Note: the PDK is modified. The flow below ran on ASAP7 with modified .lib files, in which the cells' delays, pin capacitances and power were randomly rescaled. The results are therefore not those of the original ASAP7. The other PDK files (.lef, .gds, wire RC) are unchanged.

==> src/rtl/cpu_bus_pkg.sv <==
// Shared definitions for the register-bank bus: source slot numbering,
// read controller state encoding and a population-count helper.
package cpu_bus_pkg;

  // Bit positions in the flattened bus-source vector, highest priority first.
  localparam int SRC_C      = 0;
  localparam int SRC_INPORT = 1;
  localparam int SRC_MDR    = 2;
  localparam int SRC_REG0   = 3;
  localparam int MAX_SRCS   = 64;

  typedef enum logic {
    IDLE = 1'b0,
    REQ  = 1'b1
  } rd_state_t;

  function automatic logic [31:0] count_ones(input logic [MAX_SRCS-1:0] v);
    logic [31:0] n;
    n = '0;
    for (int i = 0; i < MAX_SRCS; i++) begin
      n = n + 32'(v[i]);
    end
    return n;
  endfunction

endpackage

==> src/rtl/mdr_read_ctrl.sv <==
// Memory read sequencer for the MDR: request/acknowledge handshake with a
// bounded wait, address latch and sticky timeout flag.
//
// state | meaning
// IDLE  | no read outstanding; mem_read latches MAR and starts a request
// REQ   | mem_req held high; waits for mem_ack or timer terminal count
module mdr_read_ctrl
  import cpu_bus_pkg::*;
#(
  parameter int WIDTH   = 32,
  parameter int TIMEOUT = 15
) (
  input  logic             clk,
  input  logic             clr,
  input  logic             mem_read,
  input  logic [WIDTH-1:0] mar,
  input  logic             mem_ack,
  input  logic [WIDTH-1:0] mem_rdata,
  output logic             mem_req,
  output logic             mdr_busy,
  output logic             mem_err,
  output logic [WIDTH-1:0] mem_addr,
  output logic             mdr_load,
  output logic [WIDTH-1:0] mdr_data
);

  // Down-counter reaches zero on the TIMEOUT-th edge spent in REQ.
  localparam logic [7:0] TC_LOAD = 8'(TIMEOUT - 1);

  rd_state_t  state;
  logic [7:0] timer;

  always_ff @(posedge clk or posedge clr) begin
    if (clr) begin
      state    <= IDLE;
      timer    <= '0;
      mem_addr <= '0;
      mem_req  <= 1'b0;
      mdr_busy <= 1'b0;
      mem_err  <= 1'b0;
    end else begin
      case (state)
        IDLE: begin
          if (mem_read) begin
            state    <= REQ;
            mem_addr <= mar;
            timer    <= TC_LOAD;
            mem_req  <= 1'b1;
            mdr_busy <= 1'b1;
          end
        end
        REQ: begin
          // Ack is tested first so it beats a coincident expiry.
          if (mem_ack) begin
            state    <= IDLE;
            mem_req  <= 1'b0;
            mdr_busy <= 1'b0;
          end else if (timer == 8'd0) begin
            state    <= IDLE;
            mem_req  <= 1'b0;
            mdr_busy <= 1'b0;
            mem_err  <= 1'b1;
          end else begin
            timer <= timer - 8'd1;
          end
        end
        default: begin
          state    <= IDLE;
          mem_req  <= 1'b0;
          mdr_busy <= 1'b0;
        end
      endcase
    end
  end

  assign mdr_load = (state == REQ) && mem_ack;
  assign mdr_data = mem_rdata;

endmodule

==> src/rtl/reg_bank_bus.sv <==
// General-register bank around a single shared bus with MAR and MDR; the MDR
// can also be filled from memory through mdr_read_ctrl.
module reg_bank_bus
  import cpu_bus_pkg::*;
#(
  parameter int WIDTH   = 32,
  parameter int NREGS   = 16,
  parameter int R0_ZERO = 0,
  parameter int TIMEOUT = 15
) (
  input  logic             clk,
  input  logic             clr,
  input  logic [NREGS-1:0] reg_in,
  input  logic [NREGS-1:0] reg_out,
  input  logic             mar_in,
  input  logic             mdr_in,
  input  logic             mdr_out,
  input  logic             inport_out,
  input  logic             c_out,
  input  logic [WIDTH-1:0] inport_data,
  input  logic [WIDTH-1:0] c_sign_extend,
  input  logic             mem_read,
  output logic             mem_req,
  output logic [WIDTH-1:0] mem_addr,
  input  logic             mem_ack,
  input  logic [WIDTH-1:0] mem_rdata,
  output logic             mdr_busy,
  output logic             mem_err,
  output logic [WIDTH-1:0] bus,
  output logic             bus_err
);

  logic [WIDTH-1:0]    regs [NREGS];
  logic [WIDTH-1:0]    mar;
  logic [WIDTH-1:0]    mdr;
  logic [WIDTH-1:0]    bus_c;
  logic [MAX_SRCS-1:0] src;
  logic                mdr_load;
  logic [WIDTH-1:0]    mdr_data;

  for (genvar i = 0; i < NREGS; i++) begin : g_reg
    // A hardwired-zero R0 keeps its flop but never accepts a write.
    localparam bit WR_EN = !(i == 0 && R0_ZERO != 0);
    logic [WIDTH-1:0] q;

    always_ff @(posedge clk or posedge clr) begin
      if (clr) begin
        q <= '0;
      end else if (reg_in[i] && WR_EN) begin
        q <= bus_c;
      end
    end

    assign regs[i] = q;
  end

  always_comb begin
    src              = '0;
    src[SRC_C]       = c_out;
    src[SRC_INPORT]  = inport_out;
    src[SRC_MDR]     = mdr_out;
    for (int i = 0; i < NREGS; i++) begin
      src[SRC_REG0 + i] = reg_out[i];
    end
  end

  // Walk from lowest priority to highest so the last match wins.
  always_comb begin
    bus_c = '0;
    for (int i = NREGS - 1; i >= 0; i--) begin
      if (reg_out[i]) bus_c = regs[i];
    end
    if (mdr_out)    bus_c = mdr;
    if (inport_out) bus_c = inport_data;
    if (c_out)      bus_c = c_sign_extend;
  end

  assign bus = bus_c;

  always_ff @(posedge clk or posedge clr) begin
    if (clr) begin
      bus_err <= 1'b0;
    end else if (count_ones(src) > 32'd1) begin
      bus_err <= 1'b1;
    end
  end

  always_ff @(posedge clk or posedge clr) begin
    if (clr) begin
      mar <= '0;
    end else if (mar_in) begin
      mar <= bus_c;
    end
  end

  // Memory data owns the MDR while a read is outstanding.
  always_ff @(posedge clk or posedge clr) begin
    if (clr) begin
      mdr <= '0;
    end else if (mdr_load) begin
      mdr <= mdr_data;
    end else if (mdr_in && !mdr_busy) begin
      mdr <= bus_c;
    end
  end

  mdr_read_ctrl #(
    .WIDTH  (WIDTH),
    .TIMEOUT(TIMEOUT)
  ) u_rd_ctrl (
    .clk      (clk),
    .clr      (clr),
    .mem_read (mem_read),
    .mar      (mar),
    .mem_ack  (mem_ack),
    .mem_rdata(mem_rdata),
    .mem_req  (mem_req),
    .mdr_busy (mdr_busy),
    .mem_err  (mem_err),
    .mem_addr (mem_addr),
    .mdr_load (mdr_load),
    .mdr_data (mdr_data)
  );

endmodule

==> config.mk <==
export PLATFORM = asap7
export DESIGN_NAME = reg_bank_bus
export DESIGN_NICKNAME = d
export VERILOG_FILES = /design/src/rtl/cpu_bus_pkg.sv /design/src/rtl/mdr_read_ctrl.sv /design/src/rtl/reg_bank_bus.sv
export SDC_FILE = /design/constraint.sdc
export NUM_CORES = 2
export LEC_CHECK = 0
export BC_NLDM_LIB_FILES = /design/modified/asap7sc7p5t_AO_RVT_FF_nldm_211120.lib /design/modified/asap7sc7p5t_INVBUF_RVT_FF_nldm_220122.lib /design/modified/asap7sc7p5t_OA_RVT_FF_nldm_211120.lib /design/modified/asap7sc7p5t_SIMPLE_RVT_FF_nldm_211120.lib /design/modified/asap7sc7p5t_SEQ_RVT_FF_nldm_220123.lib
export BUFFER_PORTS_ARGS = -buffer_cell BUFx2_ASAP7_75t_R
export CAP_MARGIN = 30
export CORE_MARGIN = 1.5
export CORE_UTILIZATION = 40
export CORNER = BC
export DETAILED_ROUTE_END_ITERATION = 8
export HOLD_SLACK_MARGIN = 10.0
export SYNTH_ARGS = -nofsm -noshare
export SYNTH_HDL_FRONTEND = slang
export SYNTH_SLANG_ARGS = --single-unit
==> constraint.sdc <==
# times in ps, capacitances in fF
create_clock -name clk -period 790 [get_ports clk]
set_input_delay 79 -clock clk [delete_from_list [all_inputs] [get_ports clk]]
set_output_delay 79 -clock clk [all_outputs]
set_load 1 [all_outputs]
==> asap7_excerpts/config.mk <==
# Some lines of asap7/config.mk
# A value set with ?= is a default, which the design's own settings replace.
export DONT_USE_CELLS          = *x1p*_ASAP7* *xp*_ASAP7*
export DONT_USE_CELLS          += SDF* ICG*
export IO_PLACER_H             ?= M4
export IO_PLACER_V             ?= M5
export MIN_ROUTING_LAYER       ?= M2
export MIN_CLK_ROUTING_LAYER   ?= M4
export MAX_ROUTING_LAYER       ?= M7
==> asap7_excerpts/tech.lef <==
# Some lines of asap7/lef/asap7_tech_1x_201209.lef
LAYER M2
  TYPE ROUTING ;
  DIRECTION HORIZONTAL ;
  WIDTH 0.018 ;
  PITCH 0.045 0.036 ;
END M2
LAYER M3
  TYPE ROUTING ;
  DIRECTION VERTICAL ;
  PITCH 0.036 ;
  WIDTH 0.018 ;
END M3
LAYER M4
  TYPE ROUTING ;
  DIRECTION HORIZONTAL ;
  PITCH 0.048 ;
  WIDTH 0.024 ;
END M4
LAYER M5
  TYPE ROUTING ;
  DIRECTION VERTICAL ;
  PITCH 0.048 ;
  WIDTH 0.024 ;
END M5
LAYER M6
  TYPE ROUTING ;
  DIRECTION HORIZONTAL ;
  PITCH 0.064 ;
  WIDTH 0.032 ;
END M6
LAYER M7
  TYPE ROUTING ;
  DIRECTION VERTICAL ;
  PITCH 0.064 ;
  WIDTH 0.032 ;
  TYPE ROUTING ;
  DIRECTION VERTICAL ;
END M7
# Some lines of asap7/lef/asap7sc7p5t_28_R_1x_220121a.lef
SITE asap7sc7p5t
  CLASS CORE ;
  SIZE 0.054 BY 0.270 ;
END asap7sc7p5t
==> asap7_excerpts/setRC.tcl <==
# Some lines of asap7/setRC.tcl
# Resistance in kohm and capacitance in fF, per um of wire. Final timing uses extracted values instead.
set_layer_rc -layer M2 -resistance 4.62311E-02 -capacitance 1.84542E-01
set_layer_rc -layer M3 -resistance 3.63251E-02 -capacitance 1.53955E-01
set_layer_rc -layer M4 -resistance 2.03083E-02 -capacitance 1.89434E-01
set_layer_rc -layer M5 -resistance 1.93005E-02 -capacitance 1.71593E-01
set_layer_rc -layer M6 -resistance 1.18619E-02 -capacitance 1.76146E-01
set_layer_rc -layer M7 -resistance 1.25311E-02 -capacitance 1.47030E-01
set_wire_rc -signal -resistance 3.23151E-02 -capacitance 1.73323E-01
set_wire_rc -clock -resistance 5.13971E-02 -capacitance 1.44549E-01
==> asap7_excerpts/modified/cells.lib <==
/* Modified .lib (not the original ASAP7 values) */
/* Excerpt of the modified library that the flow read. Cells: for some kinds of gate, the type with
   the most instances after synthesis. It also covers part of the worst setup path after synthesis.
   Delay tables are given for some arcs of that path, cut to the rows and columns near its slews and
   loads. The other tables are samples, cut to their first index points. All files have the units
   and conditions of the first. Other cells, attributes and tables are omitted. */
/* /design/modified/asap7sc7p5t_AO_RVT_FF_nldm_211120.lib (modified) */
library (asap7sc7p5t_AO_RVT_FF_nldm_211120) {
  delay_model : table_lookup;
  capacitive_load_unit (1,ff);
  leakage_power_unit : "1pW";
  time_unit : "1ps";
  voltage_unit : "1V";
  nom_voltage : 0.77;
  lu_table_template (delay_template_7x7_x1) {
    variable_1 : input_net_transition;
    variable_2 : total_output_net_capacitance;
  }
  power_lut_template (power_template_7x7_x1) {
    variable_1 : input_transition_time;
    variable_2 : total_output_net_capacitance;
  }
  cell (AO21x1_ASAP7_75t_R) {
    area : 0.08748;
    leakage_power () {
      value : 95.1375;
    }
    pin (Y) {
      direction : output;
      function : "(A1 * A2) + (B)";
      timing () {
        related_pin : "A2";
        timing_sense : positive_unate;
        timing_type : combinational;
        cell_fall (delay_template_7x7_x1) {
          index_1 ("5, 10");
          index_2 ("0.72, 1.44");
          values ( \
            "11.4924, 13.3374", \
            "12.6606, 14.4985" \
          );
        }
      }
      internal_power () {
        related_pin : "B";
        when : "(!A1 * !A2)";
        rise_power (power_template_7x7_x1) {
          index_1 ("5, 10, 20");
          index_2 ("0.72, 1.44");
          values ( \
            "0.164423, 0.172158", \
            "0.156528, 0.162893", \
            "0.151906, 0.157675" \
          );
        }
      }
    }
    pin (A1) {
      direction : input;
      capacitance : 0.601408;
    }
    pin (A2) {
      direction : input;
      capacitance : 0.615148;
    }
    pin (B) {
      direction : input;
      capacitance : 0.615429;
    }
  }
}
/* /design/modified/asap7sc7p5t_INVBUF_RVT_FF_nldm_220122.lib (modified) */
library (asap7sc7p5t_INVBUF_RVT_FF_nldm_211120) {
  lu_table_template (delay_template_7x7_x1) {
    variable_1 : input_net_transition;
    variable_2 : total_output_net_capacitance;
  }
  cell (BUFx2_ASAP7_75t_R) {
    area : 0.0729;
    leakage_power () {
      value : 175.697;
    }
    pin (Y) {
      direction : output;
      function : "A";
    }
    pin (A) {
      direction : input;
      capacitance : 0.773236;
    }
  }
  cell (BUFx3_ASAP7_75t_R) {
    area : 0.08748;
    pin (Y) {
      direction : output;
      function : "A";
      timing () {
        related_pin : "A";
        timing_sense : positive_unate;
        timing_type : combinational;
        cell_rise (delay_template_7x7_x1) {
          index_1 ("5, 10, 20");
          index_2 ("2.88, 5.76, 11.52, 23.04");
          values ( \
            "11.2801, 13.7432, 18.2607, 27.0009", \
            "12.561, 15.0147, 19.5258, 28.2672", \
            "14.8708, 17.3352, 21.8097, 30.554" \
          );
        }
      }
    }
    pin (A) {
      direction : input;
      capacitance : 0.929307;
    }
  }
  cell (INVx1_ASAP7_75t_R) {
    area : 0.04374;
    leakage_power () {
      value : 38.8133;
    }
    pin (Y) {
      direction : output;
      function : "!A";
    }
    pin (A) {
      direction : input;
      capacitance : 0.772599;
    }
  }
  cell (INVx2_ASAP7_75t_R) {
    area : 0.05832;
    pin (Y) {
      direction : output;
      function : "!A";
      timing () {
        related_pin : "A";
        timing_sense : negative_unate;
        timing_type : combinational;
        cell_fall (delay_template_7x7_x1) {
          index_1 ("10, 20");
          index_2 ("1.44, 2.88");
          values ( \
            "3.85634, 5.31318", \
            "4.84921, 6.7935" \
          );
        }
      }
    }
    pin (A) {
      direction : input;
      capacitance : 1.49211;
    }
  }
}
/* /design/modified/asap7sc7p5t_OA_RVT_FF_nldm_211120.lib (modified) */
library (asap7sc7p5t_OA_RVT_FF_nldm_211120) {
  lu_table_template (delay_template_7x7_x1) {
    variable_1 : input_net_transition;
    variable_2 : total_output_net_capacitance;
  }
  cell (OA211x2_ASAP7_75t_R) {
    area : 0.11664;
    pin (Y) {
      direction : output;
      function : "(A1 * B * C) + (A2 * B * C)";
      timing () {
        related_pin : "A2";
        timing_sense : positive_unate;
        timing_type : combinational;
        cell_fall (delay_template_7x7_x1) {
          index_1 ("5, 10");
          index_2 ("1.44, 2.88, 5.76");
          values ( \
            "21.8167, 24.5579, 29.0127", \
            "23.0863, 25.8167, 30.2774" \
          );
        }
      }
    }
    pin (A1) {
      direction : input;
      capacitance : 0.681869;
    }
    pin (A2) {
      direction : input;
      capacitance : 0.718728;
    }
    pin (B) {
      direction : input;
      capacitance : 0.550641;
    }
    pin (C) {
      direction : input;
      capacitance : 0.563549;
    }
  }
  cell (OA21x2_ASAP7_75t_R) {
    area : 0.10206;
    leakage_power () {
      value : 111.289;
    }
    pin (Y) {
      direction : output;
      function : "(A1 * B) + (A2 * B)";
    }
    pin (A1) {
      direction : input;
      capacitance : 0.77913;
    }
    pin (A2) {
      direction : input;
      capacitance : 0.817097;
    }
    pin (B) {
      direction : input;
      capacitance : 0.801764;
    }
  }
}
/* /design/modified/asap7sc7p5t_SIMPLE_RVT_FF_nldm_211120.lib (modified) */
library (asap7sc7p5t_SIMPLE_RVT_FF_nldm_250407) {
  lu_table_template (delay_template_7x7) {
    variable_1 : input_net_transition;
    variable_2 : total_output_net_capacitance;
  }
  power_lut_template (power_template_7x7) {
    variable_1 : input_transition_time;
    variable_2 : total_output_net_capacitance;
  }
  cell (AND2x2_ASAP7_75t_R) {
    area : 0.08748;
    cell_leakage_power : 181.865;
    leakage_power () {
      value : 181.865;
    }
    pin (Y) {
      direction : output;
      function : "(A * B)";
      timing () {
        related_pin : "A";
        timing_sense : positive_unate;
        timing_type : combinational;
        cell_rise (delay_template_7x7) {
          index_1 ("5, 10");
          index_2 ("1.44, 2.88, 5.76");
          values ( \
            "16.5656, 19.4021, 24.2951", \
            "17.6713, 20.5051, 25.3917" \
          );
        }
      }
    }
    pin (A) {
      direction : input;
      capacitance : 0.554216;
    }
    pin (B) {
      direction : input;
      capacitance : 0.565471;
    }
  }
  cell (FAx1_ASAP7_75t_R) {
    area : 0.20412;
    cell_leakage_power : 222.508;
    leakage_power () {
      value : 222.508;
    }
    pin (CON) {
      direction : output;
      function : "(!A * !B) + (!A * !CI) + (!B * !CI)";
      timing () {
        related_pin : "A";
        timing_sense : negative_unate;
        timing_type : combinational;
        cell_rise (delay_template_7x7) {
          index_1 ("5, 10, 20");
          index_2 ("0.72, 1.44");
          values ( \
            "10.8155, 13.726", \
            "11.8583, 14.7786", \
            "13.7659, 16.6861" \
          );
        }
      }
    }
    pin (SN) {
      direction : output;
      function : "(A * B * !CI) + (A * !B * CI) + (!A * B * CI) + (!A * !B * !CI)";
    }
    pin (A) {
      direction : input;
      capacitance : 2.04328;
    }
    pin (B) {
      direction : input;
      capacitance : 2.24198;
    }
    pin (CI) {
      direction : input;
      capacitance : 1.65129;
    }
  }
  cell (NAND2x1_ASAP7_75t_R) {
    area : 0.08748;
    cell_leakage_power : 127.06;
    leakage_power () {
      value : 127.06;
    }
    pin (Y) {
      direction : output;
      function : "(!A) + (!B)";
      timing () {
        related_pin : "A";
        timing_sense : negative_unate;
        timing_type : combinational;
        cell_rise (delay_template_7x7) {
          index_1 ("5, 10, 20");
          index_2 ("0.72, 1.44, 2.88");
          values ( \
            "6.04885, 7.61062, 10.6465", \
            "7.3273, 8.8984, 11.9549", \
            "9.58955, 11.4589, 14.6359" \
          );
        }
      }
    }
    pin (A) {
      direction : input;
      capacitance : 1.33794;
    }
    pin (B) {
      direction : input;
      capacitance : 1.33988;
    }
  }
  cell (NOR2x1_ASAP7_75t_R) {
    area : 0.08748;
    cell_leakage_power : 44.038;
    leakage_power () {
      value : 44.038;
    }
    pin (Y) {
      direction : output;
      function : "(!A * !B)";
      timing () {
        related_pin : "A";
        timing_sense : negative_unate;
        timing_type : combinational;
        cell_rise (delay_template_7x7) {
          index_1 ("5, 10, 20");
          index_2 ("0.72, 1.44, 2.88");
          values ( \
            "5.07968, 6.49394, 9.26006", \
            "5.9921, 7.4515, 10.2315", \
            "7.16759, 8.9076, 11.9966" \
          );
        }
      }
      internal_power () {
        related_pin : "B";
        rise_power (power_template_7x7) {
          index_1 ("5, 10, 20");
          index_2 ("0.72, 1.44");
          values ( \
            "0.745955, 0.763194", \
            "0.726788, 0.741084", \
            "0.723401, 0.730655" \
          );
        }
      }
    }
    pin (A) {
      direction : input;
      capacitance : 1.52522;
    }
    pin (B) {
      direction : input;
      capacitance : 1.54587;
    }
  }
  cell (OR3x1_ASAP7_75t_R) {
    area : 0.08748;
    cell_leakage_power : 81.5435;
    leakage_power () {
      value : 81.5435;
    }
    pin (Y) {
      direction : output;
      function : "(A) + (B) + (C)";
      timing () {
        related_pin : "A";
        timing_sense : positive_unate;
        timing_type : combinational;
        cell_rise (delay_template_7x7) {
          index_1 ("5, 10");
          index_2 ("0.72, 1.44");
          values ( \
            "10.1852, 12.3074", \
            "11.62, 13.7449" \
          );
        }
      }
    }
    pin (A) {
      direction : input;
      capacitance : 0.732138;
    }
    pin (B) {
      direction : input;
      capacitance : 0.686769;
    }
    pin (C) {
      direction : input;
      capacitance : 0.72382;
    }
  }
  cell (TIEHIx1_ASAP7_75t_R) {
    area : 0.04374;
    cell_leakage_power : 1.08971;
    leakage_power () {
      value : 1.08971;
    }
    pin (H) {
      direction : output;
      function : "1";
    }
  }
  cell (XNOR2x2_ASAP7_75t_R) {
    area : 0.16038;
    cell_leakage_power : 197.587;
    leakage_power () {
      value : 197.587;
    }
    pin (Y) {
      direction : output;
      function : "(A * B) + (!A * !B)";
      timing () {
        related_pin : "A";
        timing_sense : non_unate;
        timing_type : combinational;
        cell_rise (delay_template_7x7) {
          index_1 ("5, 10, 20");
          index_2 ("1.44, 2.88");
          values ( \
            "17.8324, 19.7823", \
            "18.826, 20.7806", \
            "20.5651, 22.5172" \
          );
        }
      }
    }
    pin (A) {
      direction : input;
      capacitance : 1.07142;
    }
    pin (B) {
      direction : input;
      capacitance : 1.0042;
    }
  }
}
/* /design/modified/asap7sc7p5t_SEQ_RVT_FF_nldm_220123.lib (modified) */
library (asap7sc7p5t_SEQ_RVT_FF_nldm_220123) {
  lu_table_template (delay_template_7x7) {
    variable_1 : input_net_transition;
    variable_2 : total_output_net_capacitance;
  }
  power_lut_template (passive_power_template_7x1) {
    variable_1 : input_transition_time;
  }
  cell (DFFASRHQNx1_ASAP7_75t_R) {
    area : 0.37908;
    leakage_power () {
      value : 240.245;
    }
    pin (QN) {
      direction : output;
      function : "IQN";
      timing () {
        related_pin : "CLK";
        timing_sense : non_unate;
        timing_type : rising_edge;
        cell_rise (delay_template_7x7) {
          index_1 ("5, 10, 20");
          index_2 ("0.72, 1.44, 2.88");
          values ( \
            "36.5745, 40.071, 45.8423", \
            "38.0744, 41.581, 47.3551", \
            "40.7551, 44.2621, 50.0357" \
          );
        }
      }
    }
    pin (CLK) {
      direction : input;
      capacitance : 0.493089;
      internal_power () {
        when : "(!D * !RESETN * !SETN * !QN)";
        rise_power (passive_power_template_7x1) {
          index_1 ("5, 10, 20");
          values ( \
            "0.612135, 0.603278, 0.594699" \
          );
        }
      }
    }
    pin (D) {
      direction : input;
      capacitance : 0.61096;
    }
    pin (RESETN) {
      direction : input;
      capacitance : 0.786851;
    }
    pin (SETN) {
      direction : input;
      capacitance : 1.14117;
    }
    ff (IQN,IQNN) {
      clear : "!SETN";
      clocked_on : "CLK";
      next_state : "!D";
      preset : "!RESETN";
    }
  }
}
# results with the modified .lib
Use of the excerpt's cells after synthesis
{"cell_type": "DFFASRHQNx1", "n": 620, "total_area_um2": 235.030}
{"cell_type": "AO21x1", "n": 429, "total_area_um2": 37.529}
{"cell_type": "NOR2x1", "n": 327, "total_area_um2": 28.606}
{"cell_type": "AND2x2", "n": 275, "total_area_um2": 24.057}
{"cell_type": "INVx1", "n": 238, "total_area_um2": 10.410}
{"cell_type": "BUFx2", "n": 223, "total_area_um2": 16.257}
{"cell_type": "OA21x2", "n": 145, "total_area_um2": 14.799}
{"cell_type": "NAND2x1", "n": 96, "total_area_um2": 8.398}
{"cell_type": "OR3x1", "n": 86, "total_area_um2": 7.523}
{"cell_type": "OA211x2", "n": 66, "total_area_um2": 7.698}
{"cell_type": "BUFx3", "n": 54, "total_area_um2": 4.724}
{"cell_type": "FAx1", "n": 6, "total_area_um2": 1.225}
{"cell_type": "INVx2", "n": 2, "total_area_um2": 0.117}
{"cell_type": "XNOR2x2", "n": 1, "total_area_um2": 0.160}
{"cell_type": "TIEHIx1", "n": 1, "total_area_um2": 0.044}
{"cell_type": "other types (30)", "n": 768, "total_area_um2": 94.391}
{"cell_type": "all cells", "n": 3337, "total_area_um2": 490.967}

Slew, load and delay along the worst setup path after synthesis
Ideal clock, no wire load.
{"block": "synth_path_start", "kind": "input to output", "input_arrival_ps": 79.0}
{"cell_type": "BUFx3", "pins": "A->Y", "edges": "rise->rise", "input_transition_ps": 0.0, "load_fF": 8.06, "cell_delay_ps": 14.3, "t_out_ps": 93.3}
{"cell_type": "INVx2", "pins": "A->Y", "edges": "rise->fall", "input_transition_ps": 16.2, "load_fF": 2.15, "cell_delay_ps": 5.3, "t_out_ps": 98.6}
{"cell_type": "BUFx2", "pins": "A->Y", "edges": "fall->fall", "input_transition_ps": 6.3, "load_fF": 7.50, "cell_delay_ps": 18.7, "t_out_ps": 117.3}
{"cell_type": "BUFx3", "pins": "A->Y", "edges": "fall->fall", "input_transition_ps": 18.2, "load_fF": 8.11, "cell_delay_ps": 19.2, "t_out_ps": 136.5}
{"cell_type": "OA21x2", "pins": "A2->Y", "edges": "fall->fall", "input_transition_ps": 14.2, "load_fF": 0.72, "cell_delay_ps": 18.0, "t_out_ps": 154.4}
{"cell_type": "OA211x2", "pins": "A2->Y", "edges": "fall->fall", "input_transition_ps": 6.3, "load_fF": 0.61, "cell_delay_ps": 20.6, "t_out_ps": 175.0}
{"cell_type": "AO21x1", "pins": "A2->Y", "edges": "fall->fall", "input_transition_ps": 9.0, "load_fF": 0.55, "cell_delay_ps": 12.0, "t_out_ps": 187.0}
{"cell_type": "OA211x2", "pins": "C->Y", "edges": "fall->fall", "input_transition_ps": 5.4, "load_fF": 0.82, "cell_delay_ps": 25.5, "t_out_ps": 212.5}
{"cell_type": "OA21x2", "pins": "A2->Y", "edges": "fall->fall", "input_transition_ps": 9.5, "load_fF": 1.46, "cell_delay_ps": 17.8, "t_out_ps": 230.3}
{"cell_type": "BUFx4f", "pins": "A->Y", "edges": "fall->fall", "input_transition_ps": 8.0, "load_fF": 11.12, "cell_delay_ps": 16.6, "t_out_ps": 246.9}
{"cell_type": "BUFx4f", "pins": "A->Y", "edges": "fall->fall", "input_transition_ps": 14.5, "load_fF": 10.29, "cell_delay_ps": 17.9, "t_out_ps": 264.8}
{"cell_type": "INVx1", "pins": "A->Y", "edges": "fall->rise", "input_transition_ps": 13.7, "load_fF": 1.00, "cell_delay_ps": 5.7, "t_out_ps": 270.6}
{"block": "synth_path_end", "t_arrival_ps": 270.6, "required_ps": 711.0, "path_slack_ps": 440.4}

# results with the modified .lib
==> run summary <==
Detailed placement finished with a half-perimeter wire length of 9.91 mm. For the number of unique standard cell types used by synthesis, the log shows 45. Number of H-tree levels: 1. The critical path is of the input pin to output port type. The detailed router put a total of 5.41 mm of wire on M2. The first-pass iteration count of the detailed router was 4; the floorplan die height was 38.0 um. The part of the cycle the worst path needs is 63.3%, and the worst setup slack before clock tree synthesis is 297 ps.

At the worst endpoint, the arrival time is 421 ps. The logs give 129 for the number of placement rows and 620 for the clock net sink count. The average instance in the mapped netlist occupies 0.147 um^2.

The via count of the first global-routing pass came out at 29400. Kind of path behind the tightest hold check: input pin to asynchronous set/reset pin. The final hold violation count was 0; the power per unit of standard cell area was 7720 nW/um^2.

The count of nets left with antenna violations once routing finished came out at 0. Synthesis produced a netlist whose cell count is 3337. Launching instance or port of the critical path: reg_out[10]. After detailed routing, the number of remaining DRC violations is 0. The CTS buffer count was 27; the worst-case headroom to the max-slew limit was 25.8%. Standard cell with the maximum stage delay on the critical path: BUFx2_ASAP7_75t_R. The run gives 1220 um^2 as the core area.

In this run the worst path has a maximum fanout of 44. Boundary pin count: 205. The run finished with clean final reports. The run gives 1.83 mm as the wire length on M4. Via total after detailed routing: 35600. TritonCTS built the clock tree. Summed over all cells, the static leakage comes to 329 nW.

Once the floorplan was initialized, standard cells occupied 40.3% of the core. Violation count after the first detailed-route iteration: 995. Port buffering added 204 buffers.

The tools report the capturing point of the worst reg2reg path as mdr[7]. Setup repair after global routing left no endpoint under its margin. The proportion of synthesized flip-flops having asynchronous set or reset was 100%. The startpoint identified for the worst register-to-register timing path is u_rd_ctrl.state. The number of buffers between clock root and the deepest sink was 3; the reported max-cap violation count was 0.

The tools report the end point of the critical path as bus[26]. The die covers 1450 um^2. The worst-case IR drop observed on VDD is 2.96 mV. Sort of element at the start of the critical path: an input pin. The tools report the total of fill cells in the finished design as 6118. The run gives 0 as the final-report setup violation count. The number of vias per cell after detailed routing is 8.30. Routability-driven placement finished with a final weighted congestion of 0.602. Most instantiated flip-flop cell in the synthesis netlist: DFFASRHQNx1_ASAP7_75t_R.

Measured along the x axis, the die boundary spans 38.0 um. Compared with the post-synthesis result, the final layout area differs by 9.41%. The synthesized netlist occupies a cell area of 491 um^2.

In the final timing run, aggregate negative setup slack is 0 ps. The setup check on the worst reg-to-reg path leaves a slack of 501 ps. Counting cells, the worst reg-to-reg path comes to 7. The post-route netlist has 21.6% of its cells at a drive strength greater than 1. The count of final max-slew check failures came out at 0.

Clock-pin slew was measured on the worst setup and hold paths at 16 ps. The run gives 290 ps as the post-layout worst setup margin. The shortest clock period the worst path allows after layout came out at 500 ps.

Summed over all layers, the global routing overflow is 0. Dividing the detail-routed wire length by the instance count gives 3.39 um. For this run, the slowest stage of the critical path takes 53 ps. The number of antenna diodes in the final layout is 0.

Entering global routing, the biggest net connects 174 pins. For this run, the register share of the synthesized area comes to 47.9%. After the last flow step, the layout net total stands at 4082. The synthesis warning total is 1. The critical path goes through BUFx2 > NOR2x1 > AND2x2 > AO32x1 > OR3x1 > AO221x1 > AO221x1 > AOI22x1 > BUFx2. Global routing used 11.6% of the available tracks. After clock tree synthesis, the repair step resized 0 gates. The first global-routing pass estimated 20.4 mm of wire.

The final layout contains routed wiring with a total length of 14.5 mm. Synthesis inferred 620 register bits. For the pin with the worst max-slew slack, the measured transition is 238 ps. Clock latency on the worst-skew pair: 75 ps. The tree is rooted in a BUFx8_ASAP7_75t_R. The amount of wire on M3 after detailed routing was 6.97 mm; the highest clock rate was 2000 MHz. The run gives 711 ps as the data required time of the critical path. The endpoint class of the critical path is an output port. Largest clock skew in the final design: 11.3 ps.
[power by group]
part / switching [mW] / internal, mW / total, mW
registers: 0.155 / 2.24 / 2.40
clock network: 0.434 / 0.396 / 0.829
logic: 0.470 / 0.453 / 0.924
[cells in the final DEF (no fill, tap or decap), types with 5 or more instances in the layout]
cell type and n:
AOI22x1_ASAP7_75t_R 7, DFFASRHQNx1_ASAP7_75t_R 620, BUFx24_ASAP7_75t_R 6, NOR2x1_ASAP7_75t_R 327, OA22x2_ASAP7_75t_R 23, AOI21x1_ASAP7_75t_R 316
AO21x2_ASAP7_75t_R 9, AO21x1_ASAP7_75t_R 429, AOI211x1_ASAP7_75t_R 9, AND2x2_ASAP7_75t_R 275, OA21x2_ASAP7_75t_R 145, OAI22x1_ASAP7_75t_R 10
OA211x2_ASAP7_75t_R 66, INVx1_ASAP7_75t_R 239, AND4x1_ASAP7_75t_R 16, OR3x1_ASAP7_75t_R 86, AO22x1_ASAP7_75t_R 21, AO221x1_ASAP7_75t_R 91
NAND2x1_ASAP7_75t_R 96, OAI21x1_ASAP7_75t_R 55, BUFx2_ASAP7_75t_R 209, AOI221x1_ASAP7_75t_R 24, OR4x1_ASAP7_75t_R 12, OA222x2_ASAP7_75t_R 6
AO32x1_ASAP7_75t_R 24, BUFx16f_ASAP7_75t_R 27, BUFx3_ASAP7_75t_R 25, TIEHIx1_ASAP7_75t_R 620, AND3x1_ASAP7_75t_R 86, OR2x2_ASAP7_75t_R 17
FAx1_ASAP7_75t_R 6, INVx2_ASAP7_75t_R 7, AND5x1_ASAP7_75t_R 5
[critical path: cells and delay by family]
family | cells | cell delay, ps
buffers and inverters | 2 | 78
AO/OA/AOI/OAI | 4 | 111
AND/OR/NAND/NOR | 3 | 118
[sequential cells by signal, summed over array words and instances (netlist names)]
signal	count
bus_err	1
mdr	32
u_rd_ctrl.mem_addr	32
u_rd_ctrl.timer	8
mar	32
g.q	512
u_rd_ctrl.state	1
u_rd_ctrl.mem_err	1
u_rd_ctrl.mem_req	1
[synthesized netlist by cell type (10+ instances only)]
library cell             count  area share [%]
OA211x2_ASAP7_75t_R         66             1.6
AOI21x1_ASAP7_75t_R        316             7.5
OR3x1_ASAP7_75t_R           86             1.5
BUFx3_ASAP7_75t_R           54            0.96
BUFx6f_ASAP7_75t_R          10            0.30
AOI221x1_ASAP7_75t_R        24             1.0
AO32x1_ASAP7_75t_R          24            0.57
AO22x1_ASAP7_75t_R          21            0.56
BUFx2_ASAP7_75t_R          223             3.3
AO221x1_ASAP7_75t_R         91             2.7
OA21x2_ASAP7_75t_R         145             3.0
AND2x2_ASAP7_75t_R         275             4.9
OAI22x1_ASAP7_75t_R         10            0.30
NOR2x1_ASAP7_75t_R         327             5.8
NAND2x1_ASAP7_75t_R         96             1.7
OR4x1_ASAP7_75t_R           12            0.25
AND3x1_ASAP7_75t_R          86             1.5
INVx1_ASAP7_75t_R          238             2.1
OR2x2_ASAP7_75t_R           17            0.30
DFFASRHQNx1_ASAP7_75t_R    620              48
AND4x1_ASAP7_75t_R          16            0.33
OAI21x1_ASAP7_75t_R         55             1.3
OA22x2_ASAP7_75t_R          23            0.68
AO21x1_ASAP7_75t_R         429             7.6
[worst min path at each step]
stage                         endpoint  slack [ps]  cells past startpoint
global placement    u_rd_ctrl.timer[7]          37                      1
floorplan           u_rd_ctrl.timer[7]          35                      1
CTS                            mdr[16]          11                      3
global route            g_reg[0].q[21]          11                      3
detailed placement  u_rd_ctrl.timer[7]          37                      1
finish                  g_reg[0].q[29]          17                      3
[through the flow]
step / std cells / utilization [%] / hold slack [ps] / instance area, um^2 / total power, mW
floorplan: 3956 / - / 35.0 / 518 / 3.23
global placement: 4214 / 42.8 / 36.6 / 521 / 3.35
detailed placement: 4222 / 43.0 / 36.6 / 523 / 3.35
CTS: 4274 / 43.9 / 10.9 / 535 / 4.15
global route: 4281 / 44.1 / 10.7 / 537 / 4.23
finish: 4281 / 44.1 / 16.9 / 537 / 4.15
[metal layers]
| metal | share of wire [%] | global-route usage, % | vias up |
|---|---|---|---|
| M7 | 0 | 0 | - |
| M6 | 0.0069 | 0 | 0 |
| M5 | 2.1 | 1.71 | 2 |
| M4 | 13 | 3.49 | 145 |
| M3 | 48 | 23.1 | 2673 |
| M2 | 37 | 28.5 | 20700 |
| M1 | - | - | 12000 |
[kinds of logic (layout without fill, tap and decap cells)]
family / Yosys count / in the layout / share of synthesized area (%)
xor+xnor: 2 / 2 / 0.0653
other cells: 1 / 620 / 0.00891
simple gates: 926 / 926 / 16.7
compound gates: 1241 / 1241 / 28.1
buf+inv: 539 / 541 / 7.01
flops: 620 / 620 / 47.9
fa+ha+maj: 8 / 8 / 0.303
[cell type report]
class	instances	area [um^2]	share of cell area, %
sequential	620	235	43.8
multi-input combinational	2177	221	41.2
tie	620	27.1	5.05
timing repair buffer	251	22.5	4.18
inverter	242	10.7	2.00
clock buffer	35	9.83	1.83
tap	323	9.42	1.75
clock inverter	13	1.08	0.201
[what timing repair did]
action	CTS	global route
hold buffers	4	1
endpoints found under the hold margin	4	17
setup buffers	0	0
(Power assumes the default switching activity.)
